**src/rtl/buzzer_arbiter.sv**
```systemverilog
// buzzer_arbiter: fastest-finger-first arbiter for a quiz round.
// Arms on the rising edge of q_active, times the response in ms, grants exactly
// one player by round-robin among simultaneous press edges, locks the rest out,
// and flags a timeout when nobody answers within TIMEOUT_MS.
// Optional feature macro: FALSE_START_PENALTY_EN (players pressing while no
// question is open are locked out of the next question).
`timescale 1ns/1ps

module buzzer_arbiter #(
  parameter int N_PLAYERS    = 3,
  parameter int TICKS_PER_MS = 50000,
  parameter int TIME_W       = 14,
  parameter int TIMEOUT_MS   = 10000
) (
  input  logic                 clk,
  input  logic                 reset,
  input  logic                 q_active,
  input  logic [N_PLAYERS-1:0] buzz,
  output logic [N_PLAYERS-1:0] grant,
  output logic                 grant_valid,
  output logic [TIME_W-1:0]    winner_time,
  output logic                 timeout,
  output logic [N_PLAYERS-1:0] lockout
);

  localparam int PTR_W = (N_PLAYERS > 1) ? $clog2(N_PLAYERS) : 1;
  localparam int PRE_W = (TICKS_PER_MS > 1) ? $clog2(TICKS_PER_MS) : 1;
  localparam logic [PRE_W-1:0]  PRE_LAST = PRE_W'(TICKS_PER_MS - 1);
  localparam logic [TIME_W-1:0] MS_LIMIT = TIME_W'(TIMEOUT_MS);
  localparam logic [PTR_W-1:0]  PTR_LAST = PTR_W'(N_PLAYERS - 1);

  typedef enum logic [1:0] {IDLE, ARMED, GRANTED, EXPIRED} state_t;

  state_t state_q, state_d;

  logic [N_PLAYERS-1:0] buzz_q;
  logic                 q_active_q;
  logic [PRE_W-1:0]     prescaler, prescaler_d;
  logic [TIME_W-1:0]    ms_cnt, ms_cnt_d;
  logic [PTR_W-1:0]     rr_ptr, rr_ptr_d;

  logic [N_PLAYERS-1:0] grant_d;
  logic                 grant_valid_d;
  logic [TIME_W-1:0]    winner_time_d;
  logic                 timeout_d;
  logic [N_PLAYERS-1:0] lockout_d;

  logic [N_PLAYERS-1:0] buzz_edge;
  logic [N_PLAYERS-1:0] press;
  logic [N_PLAYERS-1:0] arm_lockout;
  logic                 arm;

  logic                 win_found;
  logic [PTR_W-1:0]     win_idx;
  logic [N_PLAYERS-1:0] win_onehot;

  // A held button only produces one edge; locked-out players never count as presses.
  assign buzz_edge = buzz & ~buzz_q;
  assign press     = buzz_edge & ~lockout;
  assign arm       = q_active & ~q_active_q;

`ifdef FALSE_START_PENALTY_EN
  logic [N_PLAYERS-1:0] pending;

  // Remember players who jumped the gun while no question was open; hand them over at arm.
  always_ff @(posedge clk) begin
    if (reset) begin
      pending <= '0;
    end else if (state_q == IDLE) begin
      if (arm) begin
        pending <= '0;
      end else if (!q_active) begin
        pending <= pending | buzz_edge;
      end
    end
  end

  assign arm_lockout = pending;
`else
  assign arm_lockout = '0;
`endif

  // Round-robin pick: first pressing player at or above rr_ptr, else the first below it.
  always_comb begin
    win_found  = 1'b0;
    win_idx    = '0;
    win_onehot = '0;
    for (int i = 0; i < N_PLAYERS; i++) begin
      if (!win_found && press[i] && (i >= int'(rr_ptr))) begin
        win_found     = 1'b1;
        win_idx       = PTR_W'(i);
        win_onehot[i] = 1'b1;
      end
    end
    for (int i = 0; i < N_PLAYERS; i++) begin
      if (!win_found && press[i] && (i < int'(rr_ptr))) begin
        win_found     = 1'b1;
        win_idx       = PTR_W'(i);
        win_onehot[i] = 1'b1;
      end
    end
  end

  // Next-state and next-output logic; everything holds unless a transition changes it.
  always_comb begin
    state_d       = state_q;
    prescaler_d   = prescaler;
    ms_cnt_d      = ms_cnt;
    rr_ptr_d      = rr_ptr;
    grant_d       = grant;
    grant_valid_d = grant_valid;
    winner_time_d = winner_time;
    timeout_d     = timeout;
    lockout_d     = lockout;

    if (!q_active) begin
      state_d = IDLE;
    end else begin
      case (state_q)
        IDLE: begin
          if (arm) begin
            grant_d       = '0;
            grant_valid_d = 1'b0;
            timeout_d     = 1'b0;
            winner_time_d = '0;
            prescaler_d   = '0;
            ms_cnt_d      = '0;
            lockout_d     = arm_lockout;
            state_d       = ARMED;
          end
        end
        ARMED: begin
          if (prescaler == PRE_LAST) begin
            prescaler_d = '0;
            if (ms_cnt != MS_LIMIT) begin
              ms_cnt_d = ms_cnt + TIME_W'(1);
            end
          end else begin
            prescaler_d = prescaler + PRE_W'(1);
          end

          if (win_found) begin
            grant_d       = win_onehot;
            grant_valid_d = 1'b1;
            winner_time_d = ms_cnt;
            lockout_d     = ~win_onehot;
            rr_ptr_d      = (win_idx == PTR_LAST) ? '0 : win_idx + PTR_W'(1);
            state_d       = GRANTED;
          end else if (ms_cnt == MS_LIMIT) begin
            timeout_d = 1'b1;
            lockout_d = '1;
            state_d   = EXPIRED;
          end
        end
        default: begin
        end
      endcase
    end
  end

  // State, counters and outputs register with synchronous reset.
  always_ff @(posedge clk) begin
    if (reset) begin
      state_q     <= IDLE;
      prescaler   <= '0;
      ms_cnt      <= '0;
      rr_ptr      <= '0;
      grant       <= '0;
      grant_valid <= 1'b0;
      winner_time <= '0;
      timeout     <= 1'b0;
      lockout     <= '0;
    end else begin
      state_q     <= state_d;
      prescaler   <= prescaler_d;
      ms_cnt      <= ms_cnt_d;
      rr_ptr      <= rr_ptr_d;
      grant       <= grant_d;
      grant_valid <= grant_valid_d;
      winner_time <= winner_time_d;
      timeout     <= timeout_d;
      lockout     <= lockout_d;
    end
  end

  // Previous-cycle copies of the buttons and q_active for edge detection.
  always_ff @(posedge clk) begin
    if (reset) begin
      buzz_q     <= '0;
      q_active_q <= 1'b0;
    end else begin
      buzz_q     <= buzz;
      q_active_q <= q_active;
    end
  end

endmodule

```
**config.mk**
```make
export PLATFORM = ihp-sg13g2
export DESIGN_NAME = buzzer_arbiter
export DESIGN_NICKNAME = d
export VERILOG_FILES = /design/src/rtl/buzzer_arbiter.sv
export SDC_FILE = /design/constraint.sdc
export NUM_CORES = 1
export LEC_CHECK = 0
export ABC_AREA = 1
export BUFFER_PORTS_ARGS = -buffer_cell sg13g2_buf_1
export CAP_MARGIN = 20
export CORE_ASPECT_RATIO = 1.75
export CORE_UTILIZATION = 25
export CTS_CLUSTER_SIZE = 6
export DETAILED_ROUTE_END_ITERATION = 8
export GPL_ROUTABILITY_DRIVEN = 0
export PLACE_DENSITY = 0.49
export SYNTH_ARGS = -nofsm -noshare
export SYNTH_HDL_FRONTEND = slang
export SYNTH_SLANG_ARGS = --single-unit
```
**constraint.sdc**
```tcl
create_clock -name clk -period 1.75 [get_ports clk]
set_input_delay 0.175 -clock clk [delete_from_list [all_inputs] [get_ports clk]]
set_output_delay 0.175 -clock clk [all_outputs]
set_load 0.05 [all_outputs]
```
# Word-level counts from Yosys, hierarchy flattened
# Index checks and enable logic that the tools add are counted.
[totals]
word_cells = 108
inputBits = 6
output_inout_bits = 22
regBits = 60
[op_classes]
n_lt_le_gt_ge = 6
eq_ne = 12
n_reduce_logical = 26
mux = 42
addsub = 3
bitwise_logic = 8
[ops]
columns = ["operator", "n"]
rows = [
  ["2-to-1 mux 14 bit", 4],
  ["case mux 14 bit (2 select lines)", 2],
  ["2-to-1 mux 16 bit", 2],
  ["case mux 16 bit (2 select lines)", 1],
  ["adder 16 x 1 -> 16 bit, second input constant", 1],
  ["== test 16 bit, second input constant", 1],
  ["2-to-1 mux 1 bit", 16],
  ["2-to-1 mux 2 bit", 8],
  ["adder 14 x 1 -> 14 bit, second input constant", 1],
  ["== test 14 bit, second input constant", 1],
  ["!= test 14 bit, second input constant", 1],
  ["2-to-1 mux 3 bit", 4],
  ["!= test 2 bit, second input constant", 6],
  ["case mux 3 bit (2 select lines)", 2],
  ["logical AND 1 bit", 11],
  ["AND reduction 5 bit", 2],
  ["inverter 3 bit", 3],
  ["AND reduction 3 bit", 3],
  ["AND reduction 4 bit", 2],
  ["AND 3 bit", 2],
  ["zero test 1 bit", 5],
  [">= comparator 1 x 2 -> 1 bit, first input constant", 2],
  ["less-than comparator 1 x 2 -> 1 bit, first input constant", 2],
  ["case mux 1 bit (2 select lines)", 2],
  ["other kinds (12)", 13],
]

# Depth between registers and ports, before layout
# Gate-level depths: netlist of run 1.
[depth]
word_depth = 28
depth_mapped = 12
ltp_nobuf = 12

# Worst setup path before layout of run 1
# Ideal clock, no wire load.
[synth_timing]
path_type = "reg-to-reg"
from = "register lockout[2]"
to = "register winner_time[4]"
t_required_ns = 1.624
path_buffers = 1
t_arrival_ns = 1.326
slack_ns = 0.298
synth_period_minus_slack_ns = 1.452
path_stages_with_launch = 10
setup_time_ns = 0.126
path_cell_list = "dfrbpq_1 > nor3_1 > nand2_1 > nand3_1 > nor3_1 > nand3_1 > nand2_1 > buf_1 > nand2_1 > a21oi_1"
[synth_between]
elab_chain_len = 19
[synth_rtl]
columns = ["element", "line", "source"]
rows = [
  ["from (decl)", "23", "output logic [N_PLAYERS-1:0] lockout"],
  ["from (signal assigned)", "182", "lockout <= lockout_d;"],
  ["inverter 3 bit *", "59", "assign press = buzz_edge & ~lockout;"],
  ["AND 3 bit *", "59", ""],
  ["logical AND 1 bit (2 in a row)", "89", "if (!win_found && press[i] && (i >= int'(rr_ptr))) begin"],
  ["2-to-1 mux 1 bit", "89", ""],
  ["zero test 1 bit", "96", "if (!win_found && press[i] && (i < int'(rr_ptr))) begin"],
  ["logical AND 1 bit (2 in a row)", "96", ""],
  ["2-to-1 mux 1 bit", "96", ""],
  ["zero test 1 bit", "96", ""],
  ["logical AND 1 bit (2 in a row)", "96", ""],
  ["2-to-1 mux 1 bit", "96", ""],
  ["zero test 1 bit", "96", ""],
  ["logical AND 1 bit (2 in a row)", "96", ""],
  ["2-to-1 mux 1 bit *", "96", ""],
  ["!= test 2 bit (no source line) *", "n/a", ""],
  ["AND reduction 4 bit (no source line) *", "n/a", ""],
  ["to (signal assigned)", "180", "winner_time <= winner_time_d;"],
  ["to (decl)", "21", "output logic [TIME_W-1:0] winner_time,"],
]
# Mark *: on every way between the ends. The rest lies on a longest branch, timed or not.
# A chain may end at the register's enable or synchronous reset.

# Worst setup path in the final report of run 1
# Ends and elaborated chain as after synthesis.

==> flow_summary.yaml, run 1 <==
hold_path:
  worstHoldPathType: "in -> reg"
  hp-start: "buzz[2]"
  min_to: "buzz_q[2]$_SDFF_PP0_"
  hold_path_depth: 3
synth:
  synth_seq_cells: 60
  ys_seq_area_share_pct: 53.29
  synth.distinct_cells: 27
  synth_top_area_share_pct: 53.29
  yosysWarnings: 1
  netlist_area_um2: 5516
  synth_area_leaders: "dfrbpq_1 53%, nand2_1 8.2%, a21oi_1 7.1%"
  syn-instance-count: 373
  synth_top_area_cell: "dfrbpq_1"
  avgSynthCellArea_um2: 14.79
timing:
  setup_ws_ns: 0.1928
  fin_crit_sh_pct: 88.98
  finalCriticalPeriod_ns: 1.557
  drv_slew: 0
  setup_viol: 0
  finClkSkew_ns: 0.01403
  fmax_mhz: 642.2
  fin_setup_tns_ns: 0
  drv_fanout: 1
  hold_viol_final: 0
  slew_headroom_pct: 88.41
  tightest_slew_ns: 0.2905
  rsz0062_at_grt: "false"
setup_path:
  critPathTopFamily: "simple AND/OR/NAND/NOR gates"
  cp.required_ns: 1.91
  arrival_ns: 1.72
  reg2reg_slack_ns: 0.19
  rr_endpoint: "winner_time[4]$_SDFFE_PP0P_"
  start_kind: "flip-flop"
  critPathKind: "reg -> reg"
  worst_path_most_repeated_cell: "nor3_1"
  cp-end-kind: "flip-flop"
  slowest_delay_ns: 0.26
  cp_cell_sequence: "nor3_1 -> nand2_1 -> nand4_1 -> nor3_1 -> nor2_2 -> buf_1 -> nand3_1 -> a21oi_1"
  reg2regPathDepth: 8
  crit_buf_inv: 1
  slowest_stage: "nor3_1"
  crit_fanout: 8
  critPathLaunch: "lockout[2]$_SDFFE_PP0P_"
  rr_startpoint: "lockout[2]$_SDFFE_PP0P_"
clocking:
  cts_tree: "done"
  cts-root-buf: "buf_8"
  clk_pin_slew_worst_paths_ns: 0.03
  cts_buffer_depth: 2
  postCtsSetupBuffers: 0
  cts_htree_levels: 4
  clkLatencyLatePin_ns: 0.30
  clock_sinks: 60
  cts-buffers-inserted: 17
finish:
  drive_above_1_share_pct: 7.475
  fin_nets: 499
  antennaDiodeCount: 0
  final_util_pct: 32.63
  fillers: 1457
  areaGrowthSynthToFinish_pct: 27.53
global_routing:
  grt_overflow: 0
  grt_pass1_wl_um: 16630
  antenna_found_initial: 0
  track_usage_pct: 4.432
  grt_max_degree: 17
  grt_pass1_vias: 2731
floorplan:
  num_rows: 51
  io_pins: 28
  die_area_um2: 34100
  core-area_um2: 21560
  die_y_um: 231.5
  dieWidth_um: 147.3
  taps: 0
  start_util_pct: 25.58
routing:
  drcViolationCount: 0
  drtPass1Iterations: 4
  wl_metal4_um: 317
  avgRoutedWirePerCell_um: 20.73
  route.metal3.wl_um: 3795
  ant_nets: 0
  vias: 2680
  wl_metal2_um: 6151
  drt_iter0_drc: 104
  drt-vias-per-instance: 5.414
  wirelength_um: 10260
flow_run:
  drv_cap: 0
place:
  port_buffers: 27
  hpwl_um: 8137
  dp_slack_ns: 0.1161
power_and_ir_drop:
  power.total_mw: 3.913
  leakage_nw: 931.8
  powerDensity_nw_per_um2: 556.2
  ir_drop_mv: 11.40
outcome:
  violations: "fanout limit"
  status: "finished, violations left"
power breakdown:
group / internal (mW) / switching (mW) / total [mW]
Sequential: 1.88 / 0.00688 / 1.88
Combinational: 0.0388 / 0.112 / 0.151
Clock: 1.37 / 0.506 / 1.88
Total: 3.29 / 0.625 / 3.91
state kept, by name, indices dropped and copies added, names as in the netlist, 2 cells and up:
register,cells
buzz_q,3
rr_ptr,2
winner_time,14
state_q,2
prescaler,16
ms_cnt,14
lockout,3
grant,3
layout by cell type, fill, tap and decap left out, types with 2 or more instances in the layout:
| cell type | instances |
|---|---|
| tiehi | 60 |
| buf_16 | 16 |
| dfrbpq_1 | 60 |
| inv_4 | 2 |
| nor3_2 | 4 |
| nand3_1 | 34 |
| nor3_1 | 32 |
| nand2_1 | 61 |
| nand2b_1 | 3 |
| a221oi_1 | 2 |
| a21oi_1 | 43 |
| nor2_2 | 7 |
| buf_2 | 2 |
| inv_1 | 42 |
| nor2_1 | 43 |
| buf_1 | 49 |
| nor2b_1 | 7 |
| nand2_2 | 2 |
| o21ai_1 | 10 |
| nand4_1 | 5 |
| inv_2 | 2 |
what timing repair did:
item,CTS,global route
setup endpoints to repair,0,8
resized for setup,0,1
endpoints found under the hold margin,0,1
hold buffers,0,1
metrics by stage:
step	area [um^2]	cells	hold WS [ns]
3_5_place_dp	6243	473	0.2883
6_report	7034	495	0.03301
3_3_place_gp	6243	473	0.2839
2_1_floorplan	5944	432	0.2646
4_1_cts	7014	494	0.01306
5_1_grt	7034	495	0.009658
worst max-delay path by stage:
stage,slack (ns),to,depth (start not counted)
floorplan,0.30,winner_time[4]$_SDFFE_PP0P_,9
global placement,0.14,winner_time[4]$_SDFFE_PP0P_,11
detailed placement,0.12,winner_time[4]$_SDFFE_PP0P_,11
CTS,0.17,winner_time[4]$_SDFFE_PP0P_,9
global route,0.03,winner_time[4]$_SDFFE_PP0P_,8
finish,0.19,winner_time[4]$_SDFFE_PP0P_,8
cells by family (layout without fill, tap and decap cells):
family                    Yosys count  in the layout  share of synthesized area [%]
AOI/OAI and AO/OA                  56             56                          9.440
other                               1             60                         0.1316
DFF                                60             60                          53.29
xor gates and xnor gates            1              1                         0.2632
and+or+nand+nor                   203            203                          31.12
buffers and inverters              52            115                          5.757
cell type report:
class	instances	area, um^2	area share [%]
clock buffer	17	749.3	10.65
clock inverter	4	21.77	0.3095
inverter	42	243.1	3.456
multi-input combinational	260	2255	32.06
sequential	60	2939	41.78
tie	60	435.5	6.190
timing repair buffer	52	390.1	5.546
routing by layer:
metal / vias to the layer above / share of wire [%] / global-route usage, %
Metal1: 1470 / - / -
Metal2: 1162 / 60 / 12.40
Metal4: 0 / 3.1 / 0.03953
Metal3: 48 / 37 / 5.989
Metal5: - / 0 / 0
synth_stat cells (all sizes together):
cell,count
nor3,36
nand3,34
nor4,1
nand3b,1
xnor2,1
buf,10
and3,1
nand2b,3
a22oi,1
o21ai,10
a221oi,2
and2,1
a21oi,43
nor2,50
nand4,5
dfrbpq,60
nor2b,8
nand2,63
tiehi,1
inv,42
worst min-delay path: cells and delay by family:
family | cells | cell delay (ns)
buffers and inverters | 2 | 0.09
and+or+nand+nor | 1 | 0.03
Power figures use the tool's default switching activity.
==> run 2, diff against run 1 <==
--- a/config.mk
+++ b/config.mk
@@ -13,7 +13,7 @@
 export CTS_CLUSTER_SIZE = 6
 export DETAILED_ROUTE_END_ITERATION = 8
 export GPL_ROUTABILITY_DRIVEN = 0
-export PLACE_DENSITY = 0.49
+export MAX_ROUTING_LAYER = Metal4
 export SYNTH_ARGS = -nofsm -noshare
 export SYNTH_HDL_FRONTEND = slang
 export SYNTH_SLANG_ARGS = --single-unit
==> flow_summary.yaml, run 2 (same netlist as run 1, synthesis figures left out) <==
outcome:
  status: "finished, violations left"
  violations: "fanout limit"
timing:
  fin_setup_tns_ns: 0
  whs_ns: 0.03419
  rsz0062_at_grt: "false"
  slew_headroom_pct: 88.00
  drv_fanout: 1
  fmax_mhz: 661.2
  hold_viol_final: 0
  tightest_slew_ns: 0.3008
  drv_slew: 0
  finalCriticalPeriod_ns: 1.512
  setup_viol: 0
  fin_crit_sh_pct: 86.42
  finClkSkew_ns: 0.01206
global_routing:
  antenna_found_initial: 0
  track_usage_pct: 5.977
  grt_max_degree: 17
  grt_util_metal4_pct: 0.05271
  top_usage_layer: "Metal2"
  metal3_usage_pct: 5.463
  use_metal2_pct: 12.56
  grt_pass1_vias: 2648
  grt_pass1_wl_um: 16290
  grt_overflow: 0
floorplan:
  io_pins: 28
  start_util_pct: 25.58
  die_y_um: 231.5
  core-area_um2: 21560
  die_area_um2: 34100
  num_rows: 51
  dieWidth_um: 147.3
  taps: 0
setup_path:
  rr_endpoint: "winner_time[6]$_SDFFE_PP0P_"
  start_kind: "flip-flop"
  cp.required_ns: 1.91
  cp-end-kind: "flip-flop"
  reg2reg_slack_ns: 0.24
  reg2regPathDepth: 11
  critPathKind: "reg -> reg"
  arrival_ns: 1.68
  crit_fanout: 8
  rr_startpoint: "state_q[0]$_SDFFE_PP0P_"
  critPathLaunch: "state_q[0]$_SDFFE_PP0P_"
  crit_end: "winner_time[6]$_SDFFE_PP0P_"
power_and_ir_drop:
  seqPwrFrac_pct: 48.2
  leakage_nw: 933.1
  pwr-share-comb_pct: 3.7
  ir_drop_mv: 6.422
  pwr-share-clk_pct: 48.0
  swShare_pct: 15.89
  p_sw_mw: 0.6204
  powerDensity_nw_per_um2: 559.3
  cell_internal_pwr_mw: 3.283
finish:
  final_common_cell: "nand2_1"
  drive_above_1_share_pct: 7.362
  largest-register: "prescaler"
  fillers: 1446
  fin_nets: 493
  largest_reg_flops: 16
  layout_common_cells: "62 x nand2_1, 60 x dfrbpq_1, 60 x tiehi"
  seqCellArea_um2: 2939
  antennaDiodeCount: 0
  top_regs: "prescaler (16), ms_cnt (14), winner_time (14)"
  areaGrowthSynthToFinish_pct: 26.55
  multi_input_area_um2: 2255
place:
  port_buffers: 27
  hpwl_um: 8075
routing:
  drt_iter0_drc: 111
  wirelength_um: 10080
  avgRoutedWirePerCell_um: 20.61
  drcViolationCount: 0
  drtPass1Iterations: 4
  ant_nets: 0
  vias: 2721
  drt-vias-per-instance: 5.564
clocking:
  cts_htree_levels: 4
  clock_sinks: 60
  cts_tree: "done"
  cts-root-buf: "buf_8"
  holdBufCountCts: 0
  cts_resized: 0
  cts_buffer_depth: 2
  clkLatencyLatePin_ns: 0.30
  postCtsSetupBuffers: 0
  cts-buffers-inserted: 17
  clk_pin_slew_worst_paths_ns: 0.03
flow_run:
  drv_cap: 0
hold_path:
  worstHoldPathType: "in -> reg"
  hold_path_depth: 3
-- run 2: cell type report --
| cell class | instances | area share (%) |
|---|---|---|
| clock buffer | 17 | 10.74 |
| clock inverter | 4 | 0.3119 |
| inverter | 42 | 3.483 |
| multi-input combinational | 260 | 32.31 |
| sequential | 60 | 42.11 |
| tie | 60 | 6.239 |
| timing repair buffer | 46 | 4.809 |
-- run 2: per-layer routing --
layer	part of all wire (%)	wire (um)	up-vias
Metal5	0	0	-
Metal4	5.6	564	0
Metal3	36	3635	67
Metal2	58	5878	1201
Metal1	-	-	1453
-- run 2: how the worst min path moves through the flow --
stage,startpoint,endpoint,slack (ns)
after floorplan,prescaler[1]$_SDFFE_PP0P_,prescaler[1]$_SDFFE_PP0P_,0.26
after global placement,prescaler[7]$_SDFFE_PP0P_,prescaler[7]$_SDFFE_PP0P_,0.28
after detailed placement,prescaler[7]$_SDFFE_PP0P_,prescaler[7]$_SDFFE_PP0P_,0.29
after CTS,buzz[1],buzz_q[1]$_SDFF_PP0_,0.01
after global routing,buzz[2],buzz_q[2]$_SDFF_PP0_,0.01
final,buzz[1],buzz_q[1]$_SDFF_PP0_,0.03
-- run 2: per-stage QoR --
| stage | util, % | cell area [um^2] | cells | worst slack (ns) | total power [mW] |
|---|---|---|---|---|---|
| floorplan | - | 5944 | 432 | 0.2978 | 1.999 |
| global placement | 28.78 | 6205 | 468 | 0.2471 | 2.040 |
| detailed placement | 28.78 | 6205 | 468 | 0.1495 | 2.044 |
| CTS | 32.36 | 6976 | 489 | 0.1964 | 3.937 |
| global route | 32.37 | 6980 | 489 | 0.0004390 | 4.025 |
| finish | 32.37 | 6980 | 489 | 0.2376 | 3.904 |
-- run 2: critical path, cell delays in order, from the launching register on --
cell      delay [ns]
dfrbpq_1        0.19
inv_2           0.04
nor2_2          0.19
inv_4           0.10
nor2_2          0.08
nor2_2          0.09
inv_4           0.04
buf_1           0.16
nand2_1         0.18
buf_1           0.18
nand2_1         0.06
a21oi_1         0.06
-- run 2: power by group through the flow --
stage          registers, mW  logic [mW]  clock network, mW
2_1_floorplan           1.90      0.0974                  0
3_3_place_gp            1.90       0.142                  0
3_5_place_dp            1.90       0.146                  0
4_1_cts                 1.88       0.147               1.91
5_1_grt                 1.88       0.167               1.98
6_report                1.88       0.146               1.88
==> run 3, diff against run 2 <==
--- a/config.mk
+++ b/config.mk
@@ -8,7 +8,7 @@
 export ABC_AREA = 1
 export BUFFER_PORTS_ARGS = -buffer_cell sg13g2_buf_1
 export CAP_MARGIN = 20
-export CORE_ASPECT_RATIO = 1.75
+export CORE_ASPECT_RATIO = 0.5
 export CORE_UTILIZATION = 25
 export CTS_CLUSTER_SIZE = 6
 export DETAILED_ROUTE_END_ITERATION = 8
==> flow_summary.yaml, run 3 (same netlist as run 1, synthesis figures left out) <==
routing:
  ant_nets: 0
  drt-vias-per-instance: 5.374
  wl_metal2_um: 5097
  vias: 2644
  wl_metal4_um: 138
  drt_iter0_drc: 151
  wirelength_um: 9425
  avgRoutedWirePerCell_um: 19.16
  drcViolationCount: 0
  route.metal3.wl_um: 4189
  drtPass1Iterations: 4
timing:
  fin_setup_tns_ns: 0
  drv_fanout: 1
  rsz0062_at_grt: "false"
  finalCriticalPeriod_ns: 1.498
  drv_slew: 0
  finClkSkew_ns: 0.009654
  whs_ns: 0.03809
  tightest_slew_ns: 0.2760
  setup_viol: 0
  slew_headroom_pct: 88.99
  fmax_mhz: 667.4
  setup_ws_ns: 0.2516
  hold_viol_final: 0
  fin_crit_sh_pct: 85.62
global_routing:
  grt_max_degree: 17
  antenna_found_initial: 0
  grt_pass1_vias: 2751
  track_usage_pct: 5.474
  grt_overflow: 0
  grt_pass1_wl_um: 15820
hold_path:
  min_to: "buzz_q[0]$_SDFF_PP0_"
  worstHoldPathType: "in -> reg"
  hp-start: "buzz[0]"
  hold_path_depth: 3
outcome:
  violations: "fanout limit"
  status: "finished, violations left"
place:
  port_buffers: 27
  dp_slack_ns: 0.1315
  hpwl_um: 7443
  place_area_um2: 6225
  place_inst: 471
floorplan:
  taps: 0
  io_pins: 28
  start_util_pct: 25.76
  die_area_um2: 34320
  num_rows: 27
  die_y_um: 140.0
  core-area_um2: 21410
  dieWidth_um: 245.1
setup_path:
  arrival_ns: 1.65
  critPathKind: "reg -> reg"
  cp-end-kind: "flip-flop"
  rr_endpoint: "winner_time[4]$_SDFFE_PP0P_"
  crit_fanout: 8
  reg2regPathDepth: 8
  cp.required_ns: 1.90
  reg2reg_slack_ns: 0.25
  start_kind: "flip-flop"
  rr_startpoint: "lockout[0]$_SDFFE_PP0P_"
clocking:
  cts_htree_levels: 4
  clkLatencyLatePin_ns: 0.29
  cts_buffer_depth: 2
  cts-buffers-inserted: 17
  clk_pin_slew_worst_paths_ns: 0.03
  postCtsSetupBuffers: 0
  clock_sinks: 60
  cts_tree: "done"
  cts-root-buf: "buf_8"
finish:
  design_area_um2: 7004
  fillers: 1436
  final_util_pct: 32.71
  largest-register: "prescaler"
  drive_above_1_share_pct: 7.114
  top_regs: "prescaler (16), ms_cnt (14), winner_time (14)"
  multi_input_area_um2: 2259
  final_common_cell: "nand2_1"
  largest_reg_flops: 16
  final_cells: 492
  fin_nets: 496
  layout_common_cells: "62 x nand2_1, 60 x dfrbpq_1, 60 x tiehi"
  areaGrowthSynthToFinish_pct: 26.97
  seqCellArea_um2: 2939
  antennaDiodeCount: 0
power_and_ir_drop:
  power.total_mw: 3.899
  ir_drop_mv: 11.62
  leakage_nw: 924.3
  powerDensity_nw_per_um2: 556.8
flow_run:
  drv_cap: 0
-- run 3: cell types whose count changed in the layout (fill, tap and decap cells not counted), sizes merged --
cell | previous run | this run
buf | 63 | 66
-- run 3: layout make-up --
cell class                 count  area share (%)
clock buffer                  17           10.70
clock inverter                 4          0.3109
inverter                      42           3.472
multi-input combinational    260           32.25
sequential                    60           41.97
tie                           60           6.218
timing repair buffer          49           5.078
-- run 3: worst max-delay path, stage by stage, from the launching register on --
cell and delay, ns:
dfrbpq_1 0.19, nor3_1 0.24, nand3_1 0.20, nand4_1 0.08, nor3_1 0.08, nor2_2 0.17
buf_1 0.21, nand3_1 0.11, a21oi_1 0.09
-- run 3: power breakdown --
group,internal (mW),switching (mW)
Clock,1.37,0.498
Combinational,0.0356,0.111
Sequential,1.88,0.00663
Total,3.28,0.616
-- run 3: per-layer routing --
layer   up-vias  share of wire (%)  track usage (%)
Metal1     1457                  -                -
Metal4        0                1.5                0
Metal3       27                 44            6.390
Metal2     1160                 54            9.728
Metal5        -                  0                -
-- run 3: what timing repair did --
item                                    in CTS  in global routing
endpoints found under the setup margin       0                  2
gates resized for setup                      0                  1
hold buffers                                 0                  0
-- run 3: worst max-delay path by stage --
stage	cells past startpoint	from	endpoint
2_1_floorplan	9	lockout[2]$_SDFFE_PP0P_	winner_time[4]$_SDFFE_PP0P_
4_1_cts	8	lockout[2]$_SDFFE_PP0P_	winner_time[3]$_SDFFE_PP0P_
5_1_grt	8	lockout[0]$_SDFFE_PP0P_	winner_time[6]$_SDFFE_PP0P_
3_5_place_dp	10	buzz[2]	winner_time[3]$_SDFFE_PP0P_
6_report	8	lockout[0]$_SDFFE_PP0P_	winner_time[4]$_SDFFE_PP0P_
3_3_place_gp	10	buzz[2]	winner_time[3]$_SDFFE_PP0P_
